[src/rtl/hamming_pkg.sv]
// hamming_pkg: bit layout, syndrome and result types shared by the SECDED encoder, decoder and benches
package hamming_pkg;
  localparam int POS_PG = 0;
  localparam int POS_P1 = 1;
  localparam int POS_P2 = 2;
  localparam int POS_D1 = 3;
  localparam int POS_P3 = 4;
  localparam int POS_D2 = 5;
  localparam int POS_D3 = 6;
  localparam int POS_D4 = 7;
  typedef logic [2:0] sindrome_t;
  typedef struct packed {
    logic [3:0] dato;
    sindrome_t  posicion;
    logic       simple;
    logic       doble;
  } resultado_t;
  function automatic sindrome_t calcular_sindrome(input logic [7:0] w);
    return {w[POS_P3] ^ w[POS_D2] ^ w[POS_D3] ^ w[POS_D4],
            w[POS_P2] ^ w[POS_D1] ^ w[POS_D3] ^ w[POS_D4],
            w[POS_P1] ^ w[POS_D1] ^ w[POS_D2] ^ w[POS_D4]};
  endfunction
endpackage

[src/rtl/hamming_clasificador.sv]
// hamming_clasificador: turns a codeword with its syndrome and global parity into corrected data and status
module hamming_clasificador
  import hamming_pkg::*;
(
  input  logic [7:0] palabra,
  input  sindrome_t  sindrome,
  input  logic       paridad,
  output resultado_t resultado
);
  logic [7:0] corregida;
  logic       hay_sindrome;
  assign hay_sindrome = sindrome != 3'd0;
  // only odd overall parity means a correctable error; a double error keeps the raw data
  assign corregida = palabra ^ ((paridad && hay_sindrome) ? (8'd1 << sindrome) : 8'd0);
  assign resultado = '{
    dato:     {corregida[POS_D4], corregida[POS_D3], corregida[POS_D2], corregida[POS_D1]},
    posicion: sindrome,
    simple:   paridad,
    doble:    !paridad && hay_sindrome
  };
endmodule

[src/rtl/decodificador_hamming.sv]
// decodificador_hamming: two-stage SECDED (7,4)+parity decoder with valid/ready flow and saturating error counters
module decodificador_hamming
  import hamming_pkg::*;
#(
  parameter int ANCHO_CONT = 8
) (
  input  logic                  reloj,
  input  logic                  reset_n,
  input  logic [7:0]            palabra_entrada,
  input  logic                  valido_entrada,
  output logic                  listo_entrada,
  output logic [3:0]            dato_salida,
  output logic [2:0]            posicion_error,
  output logic                  error_simple,
  output logic                  error_doble,
  output logic                  valido_salida,
  input  logic                  listo_salida,
  input  logic                  limpiar_contadores,
  output logic [ANCHO_CONT-1:0] cuenta_simple,
  output logic [ANCHO_CONT-1:0] cuenta_doble
);
  logic                  v1_q, v1_d, v2_q, v2_d, pg_q, pg_d;
  logic [7:0]            palabra_q, palabra_d;
  sindrome_t             sindrome_q, sindrome_d;
  resultado_t            res_q, res_d, res_c;
  logic [ANCHO_CONT-1:0] cs_q, cs_d, cd_q, cd_d;
  logic                  carga1, carga2, entrega;
  assign listo_entrada = !v1_q || !v2_q || listo_salida;
  assign carga1        = valido_entrada && listo_entrada;
  assign carga2        = v1_q && (!v2_q || listo_salida);
  assign entrega       = v2_q && listo_salida;
  hamming_clasificador u_clasificador (
    .palabra   (palabra_q),
    .sindrome  (sindrome_q),
    .paridad   (pg_q),
    .resultado (res_c)
  );
  always_comb begin
    v1_d       = carga1 ? 1'b1 : (carga2 ? 1'b0 : v1_q);
    v2_d       = carga2 ? 1'b1 : (entrega ? 1'b0 : v2_q);
    palabra_d  = carga1 ? palabra_entrada : palabra_q;
    sindrome_d = carga1 ? calcular_sindrome(palabra_entrada) : sindrome_q;
    pg_d       = carga1 ? ^palabra_entrada : pg_q;
    res_d      = carga2 ? res_c : res_q;
    cs_d       = limpiar_contadores ? '0 : (entrega && res_q.simple && !(&cs_q)) ? cs_q + ANCHO_CONT'(1) : cs_q;
    cd_d       = limpiar_contadores ? '0 : (entrega && res_q.doble && !(&cd_q)) ? cd_q + ANCHO_CONT'(1) : cd_q;
  end
  always_ff @(posedge reloj or negedge reset_n) begin
    if (!reset_n) begin
      v1_q       <= 1'b0;
      v2_q       <= 1'b0;
      palabra_q  <= '0;
      sindrome_q <= '0;
      pg_q       <= 1'b0;
      res_q      <= '0;
      cs_q       <= '0;
      cd_q       <= '0;
    end else begin
      v1_q       <= v1_d;
      v2_q       <= v2_d;
      palabra_q  <= palabra_d;
      sindrome_q <= sindrome_d;
      pg_q       <= pg_d;
      res_q      <= res_d;
      cs_q       <= cs_d;
      cd_q       <= cd_d;
    end
  end
  assign valido_salida  = v2_q;
  assign dato_salida    = res_q.dato;
  assign posicion_error = res_q.posicion;
  assign error_simple   = res_q.simple;
  assign error_doble    = res_q.doble;
  assign cuenta_simple  = cs_q;
  assign cuenta_doble   = cd_q;
endmodule

[config.mk]
export PLATFORM = ihp-sg13g2
export DESIGN_NAME = decodificador_hamming
export DESIGN_NICKNAME = d
export VERILOG_FILES = /design/src/rtl/hamming_pkg.sv /design/src/rtl/hamming_clasificador.sv /design/src/rtl/decodificador_hamming.sv
export SDC_FILE = /design/constraint.sdc
export NUM_CORES = 1
export LEC_CHECK = 0
export BUFFER_PORTS_ARGS = -buffer_cell sg13g2_buf_2
export CAP_MARGIN = 25
export CORE_MARGIN = 20
export CORE_UTILIZATION = 54
export CTS_BUF_LIST = sg13g2_buf_16
export DETAILED_ROUTE_END_ITERATION = 7
export PLACE_DENSITY_LB_ADDON = 0.08
export SYNTH_ARGS = -nofsm -noshare
export SYNTH_HDL_FRONTEND = slang
export SYNTH_SLANG_ARGS = --single-unit
[constraint.sdc]
create_clock -name reloj -period 1.6 [get_ports reloj]
set_clock_uncertainty 0.2 [all_clocks]
set_input_delay 0.4 -clock reloj [delete_from_list [all_inputs] [get_ports reloj]]
set_output_delay 0.4 -clock reloj [all_outputs]
set_load 0.02 [all_outputs]
==> reports/summary.txt, run 1 <==
status: complete, no violations
vias in the first global route: 1384
max-fanout violation count: 0
P&R area growth vs syn: 26.8%
setup TNS: 0 ns
maximum buffer depth of the clock tree: 2
Routed wire per std cell: 22.7 µm
gpl congestion: 0.541
share of the synthesized area in the top cell type: 55.4%
Max-Cap Viols: 0
Routed Antenna Nets: 0
Pwr Density: 727 nW/µm²
total number of vias: 1307
DRC violations left: 0
peak supply drop: 8.61 mV
vias per cell: 5.73
Mapped Cells: 168
global route overflow: 0
critical path startpoint category: input port
clk slew on worst S/H paths: 0.02 ns
global-route wire length before repair: 8370 µm
most common cell after layout, fill and taps aside: buf_2
standard-cell rows: 19
top post-synthesis cells by area: dfrbpq_1 (55%), mux2_1 (4.7%), xnor2_1 (4.7%)
synthesized net count: 181
sequential share of the synthesized area: 55.4%
initial antenna violation count: 0
I/O Pins: 40
Fin. Hold Viols: 0
Slew Limit Headroom: 89.1%
Data arrival, critical path: 0.77 ns
Die Y: 116 µm
Iter 0 DRT Violations: 64
# setup viols final: 0
die width: 116 µm
CTS Hold Bufs: 0
Critical R2R Launch: valido_salida$_DFFE_PN0P_
unique cell type count in the Yosys netlist: 26
Worst Setup Path Type: in2out
# port buffers: 39
Pins Over Slew Limit: 0
Synth Area per Inst: 18.4 µm²
Crit. Startpoint: listo_salida
hold path startpoint: posicion_error[2]$_DFFE_PN0P_
Clk Latency, worst-skew pair: 0.16 ns
Crit Path Max Fanout: 6
CP Cell Sequence: buf_2, nand3b_1, buf_2
DIE AREA: 13400 µm²
PostCTS Resize Cnt: 0
CTS sink count: 35
drt pass-1 iters: 4
Critical Path Most Common Cell: buf_2
Tap Cells: 0
Period Utilization, post-route: 85.9%
Tot GR Track Use: 5.57%
placed wire-length estimate: 3960 µm
Slew @ Worst Pin: 0.272 ns
total CTS buffers: 9
min Tclk post-route: 1.37 ns
most frequent cells in the layout: buf_2 (39), dfrbpq_1 (35), nand2_1 (14)
CP required: 1.00 ns
final net count: 238
leakage: 0.122 µW
crit end category: output pin
largest net degree at the start of global routing: 9
Worst path top cell family by delay: buffers and inverters
cell type with the largest total area after synthesis: dfrbpq_1
yosys warns: 1
Slowest cell on crit path: nand3b_1
post-CTS setup buffers: 0
reg-to-reg slack, setup: 0.36 ns
Initial Util: 57.2%
share of cells above drive strength 1: 23.2%
#FFs+latches synth: 35
CP bufs+invs: 2
root buffer cell: buf_16
H-tree levels: 3
unrepaired setup endpoints after global routing: false
area of the core: 5410 µm²
Worst Hold Class: reg2reg
final wirelength: 5180 µm
final hold slack: 0.0784 ns
CP peak stage delay: 0.15 ns
Fmax: 728 MHz
CTS tree: done
Mapped Area: 3100 µm²
n_diodes: 0
-- per-layer routing --
metal	GRT usage, %	vias to the layer above	routed length, µm
Metal5	0	-	0
Metal2	13.7	577	2800
Metal4	0	0	2
Metal1	-	728	-
Metal3	9.15	2	2380
-- stage by stage --
step / setup slack [ns] / cells / cell area [µm²] / util (%) / power [µW]
4_1_cts: 0.218 / 228 / 3930 / 72.5 / 2880
2_1_floorplan: 0.231 / 168 / 3100 / - / 1610
5_1_grt: 0.183 / 228 / 3930 / 72.5 / 2950
6_report: 0.226 / 228 / 3930 / 72.5 / 2850
3_5_place_dp: 0.168 / 214 / 3490 / 64.5 / 1750
3_3_place_gp: 0.181 / 214 / 3490 / 64.5 / 1740
-- path summary, 6_finish.rpt --
kind	to	depth (start not counted)
max	listo_entrada	3
min	posicion_error[2]$_DFFE_PN0P_	2
max reg2reg	cuenta_simple[5]$_DFFE_PN0P_	4
min reg2reg	posicion_error[2]$_DFFE_PN0P_	2
max in group asynchronous	cuenta_simple[4]$_DFFE_PN0P_	2
min in group asynchronous	v1_q$_DFFE_PN0P_	1
-- cell usage after synthesis --
master and n:
and2_1 5, nand2b_1 5, nand4_1 9, buf_1 1
buf_2 2, dfrbpq_1 35, nand3b_1 2, inv_1 7
nand2_1 14, xor2_1 7, nor2b_2 2, o21ai_1 12
buf_4 1, nor2b_1 1, nand2_2 1, xnor2_1 10
nor3_2 2, and3_1 2, nor3_1 7, nand3_1 4
a21o_1 1, a21oi_1 13, mux2_1 8, or2_1 1
and4_1 4, nor2_1 12
-- final cells by class --
class | count | area (µm²)
clock buffers | 9 | 408
clock inverters | 5 | 27.2
fillers | 241 | 1490
inverters | 7 | 38.1
multi-input cells | 122 | 1300
flip-flops and latches | 35 | 1710
repair buffers | 50 | 434
-- worst min-delay path: stages (launching register included) --
cell and delay [ns]:
dfrbpq_1 0.17, nand2_1 0.03, o21ai_1 0.04
-- report_power, final --
group / internal (µW) / switching, µW / total [µW]
Clock: 824 / 296 / 1120
Combinational: 140 / 168 / 308
Sequential: 1350 / 74.8 / 1430
Total: 2320 / 539 / 2850
-- cell families after synthesis --
| family | after synthesis | share of synthesized area [%] |
|---|---|---|
| simple gates | 71 | 21.7 |
| xor+xnor | 17 | 7.97 |
| compound gates | 26 | 7.73 |
| buf+inv | 11 | 2.52 |
| flops | 35 | 55.4 |
| mux | 8 | 4.69 |
-- registers in the layout, indices dropped and copies added, names as in the netlist --
register and flops:
cuenta_doble 8, cuenta_simple 8, dato_salida 4, palabra_q 4, posicion_error 3, sindrome_q 3, error_doble 1, error_simple 1
pg_q 1, v1_q 1, valido_salida 1
No activity file was read; power rests on OpenSTA's default activity.
==> run 2, diff against run 1 <==
--- a/config.mk
+++ b/config.mk
@@ -8,7 +8,7 @@
 export BUFFER_PORTS_ARGS = -buffer_cell sg13g2_buf_2
 export CAP_MARGIN = 25
 export CORE_MARGIN = 20
-export CORE_UTILIZATION = 54
+export CORE_UTILIZATION = 25
 export CTS_BUF_LIST = sg13g2_buf_16
 export DETAILED_ROUTE_END_ITERATION = 7
 export PLACE_DENSITY_LB_ADDON = 0.08
==> run 2 against run 1 <==
Against the previous run:
- first-iteration DRC count is 19% lower
- core utilization is 39 points lower
- via count is 1.2% higher
- routed wire length is 16% higher
- combinational power is 4% higher
- register-to-register slack better by 0.02 ns
- cell count is 0.44% higher
- design area is 0.60% higher
- worst hold slack better by 0.0089 ns
- sequential share of layout area is 0.26 points lower
- count of clock-buffer cells in the layout stayed put
- largest power group unchanged
==> reports/summary.txt, run 2 (same netlist as run 1, synthesis figures left out) <==
status: complete, no violations
global route overflow: 0 (unchanged)
Tot GR Track Use: 3.76% (-1.8 points)
n_diodes: 0 (unchanged)
PostCTS Resize Cnt: 0 (unchanged)
Die Y: 151 µm (+31%)
maximum buffer depth of the clock tree: 2 (unchanged)
most frequent cells in the layout: buf_2 (39), dfrbpq_1 (35), nand2_1 (14)
Slowest cell on crit path: nand3b_1
gpl congestion: 0.504 (-6.8%)
crit end category: output pin
vias in the first global route: 1402 (+1.3%)
Routed Antenna Nets: 0 (unchanged)
Critical R2R Capture: cuenta_doble[4]$_DFFE_PN0P_
DIE AREA: 22900 µm² (+71%)
final net count: 239 (+0.42%)
H-tree levels: 3 (unchanged)
Metal4 wire len: 51 µm (+2500%)
Slew Limit Headroom: 87.6% (-1.5 points)
power share of the clock group: 39.2% (about the same)
# fillers: 775 (+220%)
vias per cell: 5.78 (+0.78%)
initial antenna violation count: 0 (unchanged)
Fin. Hold Viols: 0 (unchanged)
Max-Cap Viols: 0 (unchanged)
CP bufs+invs: 2 (unchanged)
Metal3 wire length: 2400 µm (+1.0%)
Worst R2R Path Depth: 4 (unchanged)
placed wire-length estimate: 4770 µm (+21%)
area of the core: 11700 µm² (+120%)
Cells on Worst Hold Path: 2 (unchanged)
leakage: 0.509 µW (+320%)
Seq pwr share: 49.7% (-0.2 points)
final instance area: 3950 µm² (+0.60%)
# setup viols final: 0 (unchanged)
clk slew on worst S/H paths: 0.02 ns (about the same)
Placed Area: 3510 µm² (+0.68%)
Metal2 wire length: 3540 µm (+26%)
CP peak stage delay: 0.16 ns (about the same)
Data arrival, critical path: 0.78 ns (about the same)
CP required: 1.00 ns (about the same)
Slew @ Worst Pin: 0.311 ns (+0.0385 ns)
die width: 151 µm (+31%)
Clk Latency, worst-skew pair: 0.16 ns (about the same)
critical path startpoint category: input port
total number of vias: 1323 (+1.2%)
CP Cell Sequence: buf_2, nand3b_1, buf_2
Tap Cells: 0 (unchanged)
reg-to-reg slack, setup: 0.38 ns (+0.02 ns)
P&R area growth vs syn: 27.5%
DRC violations left: 0 (unchanged)
Worst Setup Path Type: in2out
Critical Path Most Common Cell: buf_2
Crit Path Max Fanout: 6 (unchanged)
CTS tree: done
Iter 0 DRT Violations: 52 (-19%)
unrepaired setup endpoints after global routing: false
I/O Pins: 40 (unchanged)
Critical R2R Launch: cuenta_doble[0]$_DFFE_PN0P_
Gate power share: 11.1% (+0.3 points)
Worst path top cell family by delay: buffers and inverters
Switching Fraction: 19.4% (+0.56 points)
Worst Hold Class: reg2reg
Layout Cells excl Fill: 229 (+0.44%)
global-route wire length before repair: 9530 µm (+14%)
final wirelength: 6000 µm (+16%)
most common cell after layout, fill and taps aside: buf_2
Fmax: 722 MHz (-0.76%)
max-fanout violation count: 0 (unchanged)
peak supply drop: 3.10 mV (-64%)
hold path startpoint: dato_salida[1]$_DFFE_PN0P_
drt pass-1 iters: 4 (unchanged)
setup TNS: 0 ns (unchanged)
min Tclk post-route: 1.38 ns (+0.0105 ns)
share of cells above drive strength 1: 23.6% (+0.34 points)
Placed Cells: 215 (+0.47%)
CTS sink count: 35 (unchanged)
Psw: 560 µW (+3.9%)
Period Utilization, post-route: 86.5% (+0.65 points)
Int Power: 2320 µW (+0.18%)
root buffer cell: buf_16
largest net degree at the start of global routing: 9 (unchanged)
Pwr Density: 729 nW/µm² (+0.29%)
worst-case hold path end point: dato_salida[1]$_DFFE_PN0P_
Initial Util: 26.4% (-31 points)
Routed wire per std cell: 26.2 µm (+15%)
CTS Hold Bufs: 0 (unchanged)
total CTS buffers: 9 (unchanged)
# port buffers: 39 (unchanged)
standard-cell rows: 28 (+9)
Pins Over Slew Limit: 0 (unchanged)
post-CTS setup buffers: 0 (unchanged)
## run 2: how the worst max path moves through the flow
stage,from,to,slack [ns],cells past startpoint
finish,listo_salida,listo_entrada,0.22,3
global placement,listo_salida,cuenta_simple[5]$_DFFE_PN0P_,0.17,5
detailed placement,listo_salida,cuenta_simple[5]$_DFFE_PN0P_,0.16,5
global route,listo_salida,listo_entrada,0.18,3
CTS,listo_salida,listo_entrada,0.20,3
floorplan,listo_salida,pg_q$_DFFE_PN0P_,0.23,4
## run 2: layer usage
| metal | GRT usage, % | up-vias | part of all wire [%] |
|---|---|---|---|
| Metal1 | - | 733 | - |
| Metal2 | 10.1 | 580 | 59 |
| Metal3 | 5.51 | 10 | 40 |
| Metal4 | 0 | 0 | 0.85 |
| Metal5 | 0 | - | 0 |
## run 2: per-stage QoR
| step | utilization, % | power, µW | setup WS [ns] | hold WS [ns] |
|---|---|---|---|---|
| floorplan | - | 1610 | 0.231 | 0.0832 |
| global placement | 29.9 | 1760 | 0.175 | 0.0799 |
| detailed placement | 29.9 | 1770 | 0.165 | 0.0817 |
| CTS | 33.7 | 2920 | 0.200 | 0.0892 |
| global route | 33.7 | 2990 | 0.183 | 0.110 |
| finish | 33.7 | 2880 | 0.216 | 0.0873 |
## run 2: power by group through the flow
stage	registers, µW	logic, µW	clock network, µW
finish	1430	320	1130
global route	1450	354	1190
CTS	1430	330	1150
detailed placement	1440	328	0
global placement	1440	326	0
floorplan	1460	144	0
## run 2: worst min-delay path, stage by stage (launching register included)
cell      delay, ns
dfrbpq_1       0.17
nand2_1        0.04
o21ai_1        0.04
## run 2: final cells by class
class / instances / area [µm²] / area share [%]
Timing Repair Buffer: 51 / 457 / 11.6
Multi-Input combinational cell: 122 / 1300 / 33.0
Inverter: 7 / 38.1 / 0.965
Clock buffer: 9 / 408 / 10.3
Sequential cell: 35 / 1710 / 43.4
Clock inverter: 5 / 27.2 / 0.689
==> run 3, diff against run 2 <==
--- a/config.mk
+++ b/config.mk
@@ -5,7 +5,7 @@
 export SDC_FILE = /design/constraint.sdc
 export NUM_CORES = 1
 export LEC_CHECK = 0
-export BUFFER_PORTS_ARGS = -buffer_cell sg13g2_buf_2
+export BUFFER_PORTS_ARGS = -buffer_cell sg13g2_buf_4
 export CAP_MARGIN = 25
 export CORE_MARGIN = 20
 export CORE_UTILIZATION = 25
==> run 3 against run 2 <==
Against the previous run:
- count of clock-buffer cells in the layout unchanged
- via count increased by 0.98%
- setup slack improved by 0.032 ns
- global-route usage increased by 0.15 points
- die area unchanged
- highest routed layer unchanged
==> reports/summary.txt, run 3 (same netlist as run 1, synthesis figures left out) <==
CTS tree: done
initial antenna violation count: 0 (unchanged)
maximum buffer depth of the clock tree: 2 (unchanged)
Die Y: 151 µm (unchanged)
I/O Pins: 40 (unchanged)
drt pass-1 iters: 4 (unchanged)
Data arrival, critical path: 0.75 ns (-0.03 ns)
critical path startpoint category: input port
Placed Area: 3730 µm² (+6.0%)
post-CTS setup buffers: 0 (unchanged)
status: complete, no violations
standard-cell rows: 28 (unchanged)
Routed Antenna Nets: 0 (unchanged)
Layout Cells excl Fill: 229 (unchanged)
Fmax: 740 MHz (+2.4%)
P&R area growth vs syn: 34.4%
Tot GR Track Use: 3.91% (+0.15 points)
share of cells above drive strength 1: 23.6% (unchanged)
unrepaired setup endpoints after global routing: false
peak supply drop: 8.78 mV (+180%)
crit end category: output pin
total CTS buffers: 9 (unchanged)
final net count: 239 (unchanged)
final wirelength: 6110 µm (+2.0%)
Iter 0 DRT Violations: 49 (-5.8%)
Clk Latency, worst-skew pair: 0.16 ns (about the same)
Fin. Hold Viols: 0 (unchanged)
max-fanout violation count: 0 (unchanged)
Slew @ Worst Pin: 0.292 ns (-0.0187 ns)
CP required: 1.00 ns (about the same)
final hold slack: 0.0894 ns (+0.00208 ns)
Tap Cells: 0 (unchanged)
setup TNS: 0 ns (unchanged)
# setup viols final: 0 (unchanged)
global route overflow: 0 (unchanged)
largest net degree at the start of global routing: 9 (unchanged)
most common cell after layout, fill and taps aside: buf_4
DIE AREA: 22900 µm² (unchanged)
H-tree levels: 3 (unchanged)
Worst Setup Path Type: in2out
min Tclk post-route: 1.35 ns (-0.0323 ns)
PostCTS Resize Cnt: 0 (unchanged)
area of the core: 11700 µm² (unchanged)
final instance area: 4160 µm² (+5.4%)
total number of vias: 1336 (+0.98%)
root buffer cell: buf_16
vias per cell: 5.83 (+0.98%)
CTS Hold Bufs: 0 (unchanged)
clk slew on worst S/H paths: 0.02 ns (about the same)
global-route wire length before repair: 9810 µm (+2.9%)
Max-Cap Viols: 0 (unchanged)
Initial Util: 26.4% (unchanged)
Pins Over Slew Limit: 0 (unchanged)
# fillers: 749 (-3.4%)
Pwr Total: 2930 µW (+1.7%)
Placed Cells: 215 (unchanged)
leakage: 0.503 µW (-1.1%)
Period Utilization, post-route: 84.5% (-2.0 points)
placed wire-length estimate: 4750 µm (-0.42%)
n_diodes: 0 (unchanged)
Routed wire per std cell: 26.7 µm (+2.0%)
# port buffers: 39 (unchanged)
CTS sink count: 35 (unchanged)
Slew Limit Headroom: 88.3% (+0.75 points)
Pwr Density: 704 nW/µm² (-3.5%)
die width: 151 µm (unchanged)
most frequent cells in the layout: buf_4 (39), dfrbpq_1 (35), nand2_1 (14)
Worst Hold Class: reg2reg
gpl congestion: 0.500 (-0.91%)
vias in the first global route: 1464 (+4.4%)
Crit Path Max Fanout: 6 (unchanged)
DRC violations left: 0 (unchanged)
## run 3: path summary, 6_finish.rpt
check | startpoint | to | slack (ns) | depth (start not counted)
min reg2reg | posicion_error[0]$_DFFE_PN0P_ | posicion_error[0]$_DFFE_PN0P_ | 0.09 | 2
max in group asynchronous | reset_n | cuenta_simple[6]$_DFFE_PN0P_ | 0.66 | 2
max reg2reg | valido_salida$_DFFE_PN0P_ | cuenta_simple[5]$_DFFE_PN0P_ | 0.37 | 4
min | posicion_error[0]$_DFFE_PN0P_ | posicion_error[0]$_DFFE_PN0P_ | 0.09 | 2
max | listo_salida | listo_entrada | 0.25 | 3
min in group asynchronous | reset_n | cuenta_doble[0]$_DFFE_PN0P_ | 0.36 | 2
## run 3: critical path: stages
cell and delay (ns):
buf_4 0.07, nand3b_1 0.15, buf_4 0.13
## run 3: layout make-up
cell class	instances	area, µm²	area share, %
clock inverter	5	27.2	0.654
sequential	35	1710	41.2
clock buffer	9	408	9.81
inverter	7	38.1	0.915
timing repair buffer	51	670	16.1
multi-input combinational	122	1300	31.3
## run 3: per-layer routing
layer	wire, µm	vias to the layer above	global-route usage, %	share of wire [%]
Metal3	2410	14	5.45	39
Metal4	49	0	0.0790	0.80
Metal5	0	-	0	0
Metal2	3660	590	10.8	60
Metal1	-	732	-	-
## run 3: per-stage QoR
stage / setup WS [ns] / util [%]
3_3_place_gp: 0.182 / 31.8
5_1_grt: 0.203 / 35.5
3_5_place_dp: 0.154 / 31.8
6_report: 0.248 / 35.5
2_1_floorplan: 0.231 / -
4_1_cts: 0.236 / 35.5
## run 3: power breakdown
part           switching, µW  total [µW]  internal [µW]
Sequential              79.5        1430           1350
Combinational            174         361            187
Clock                    313        1140            825
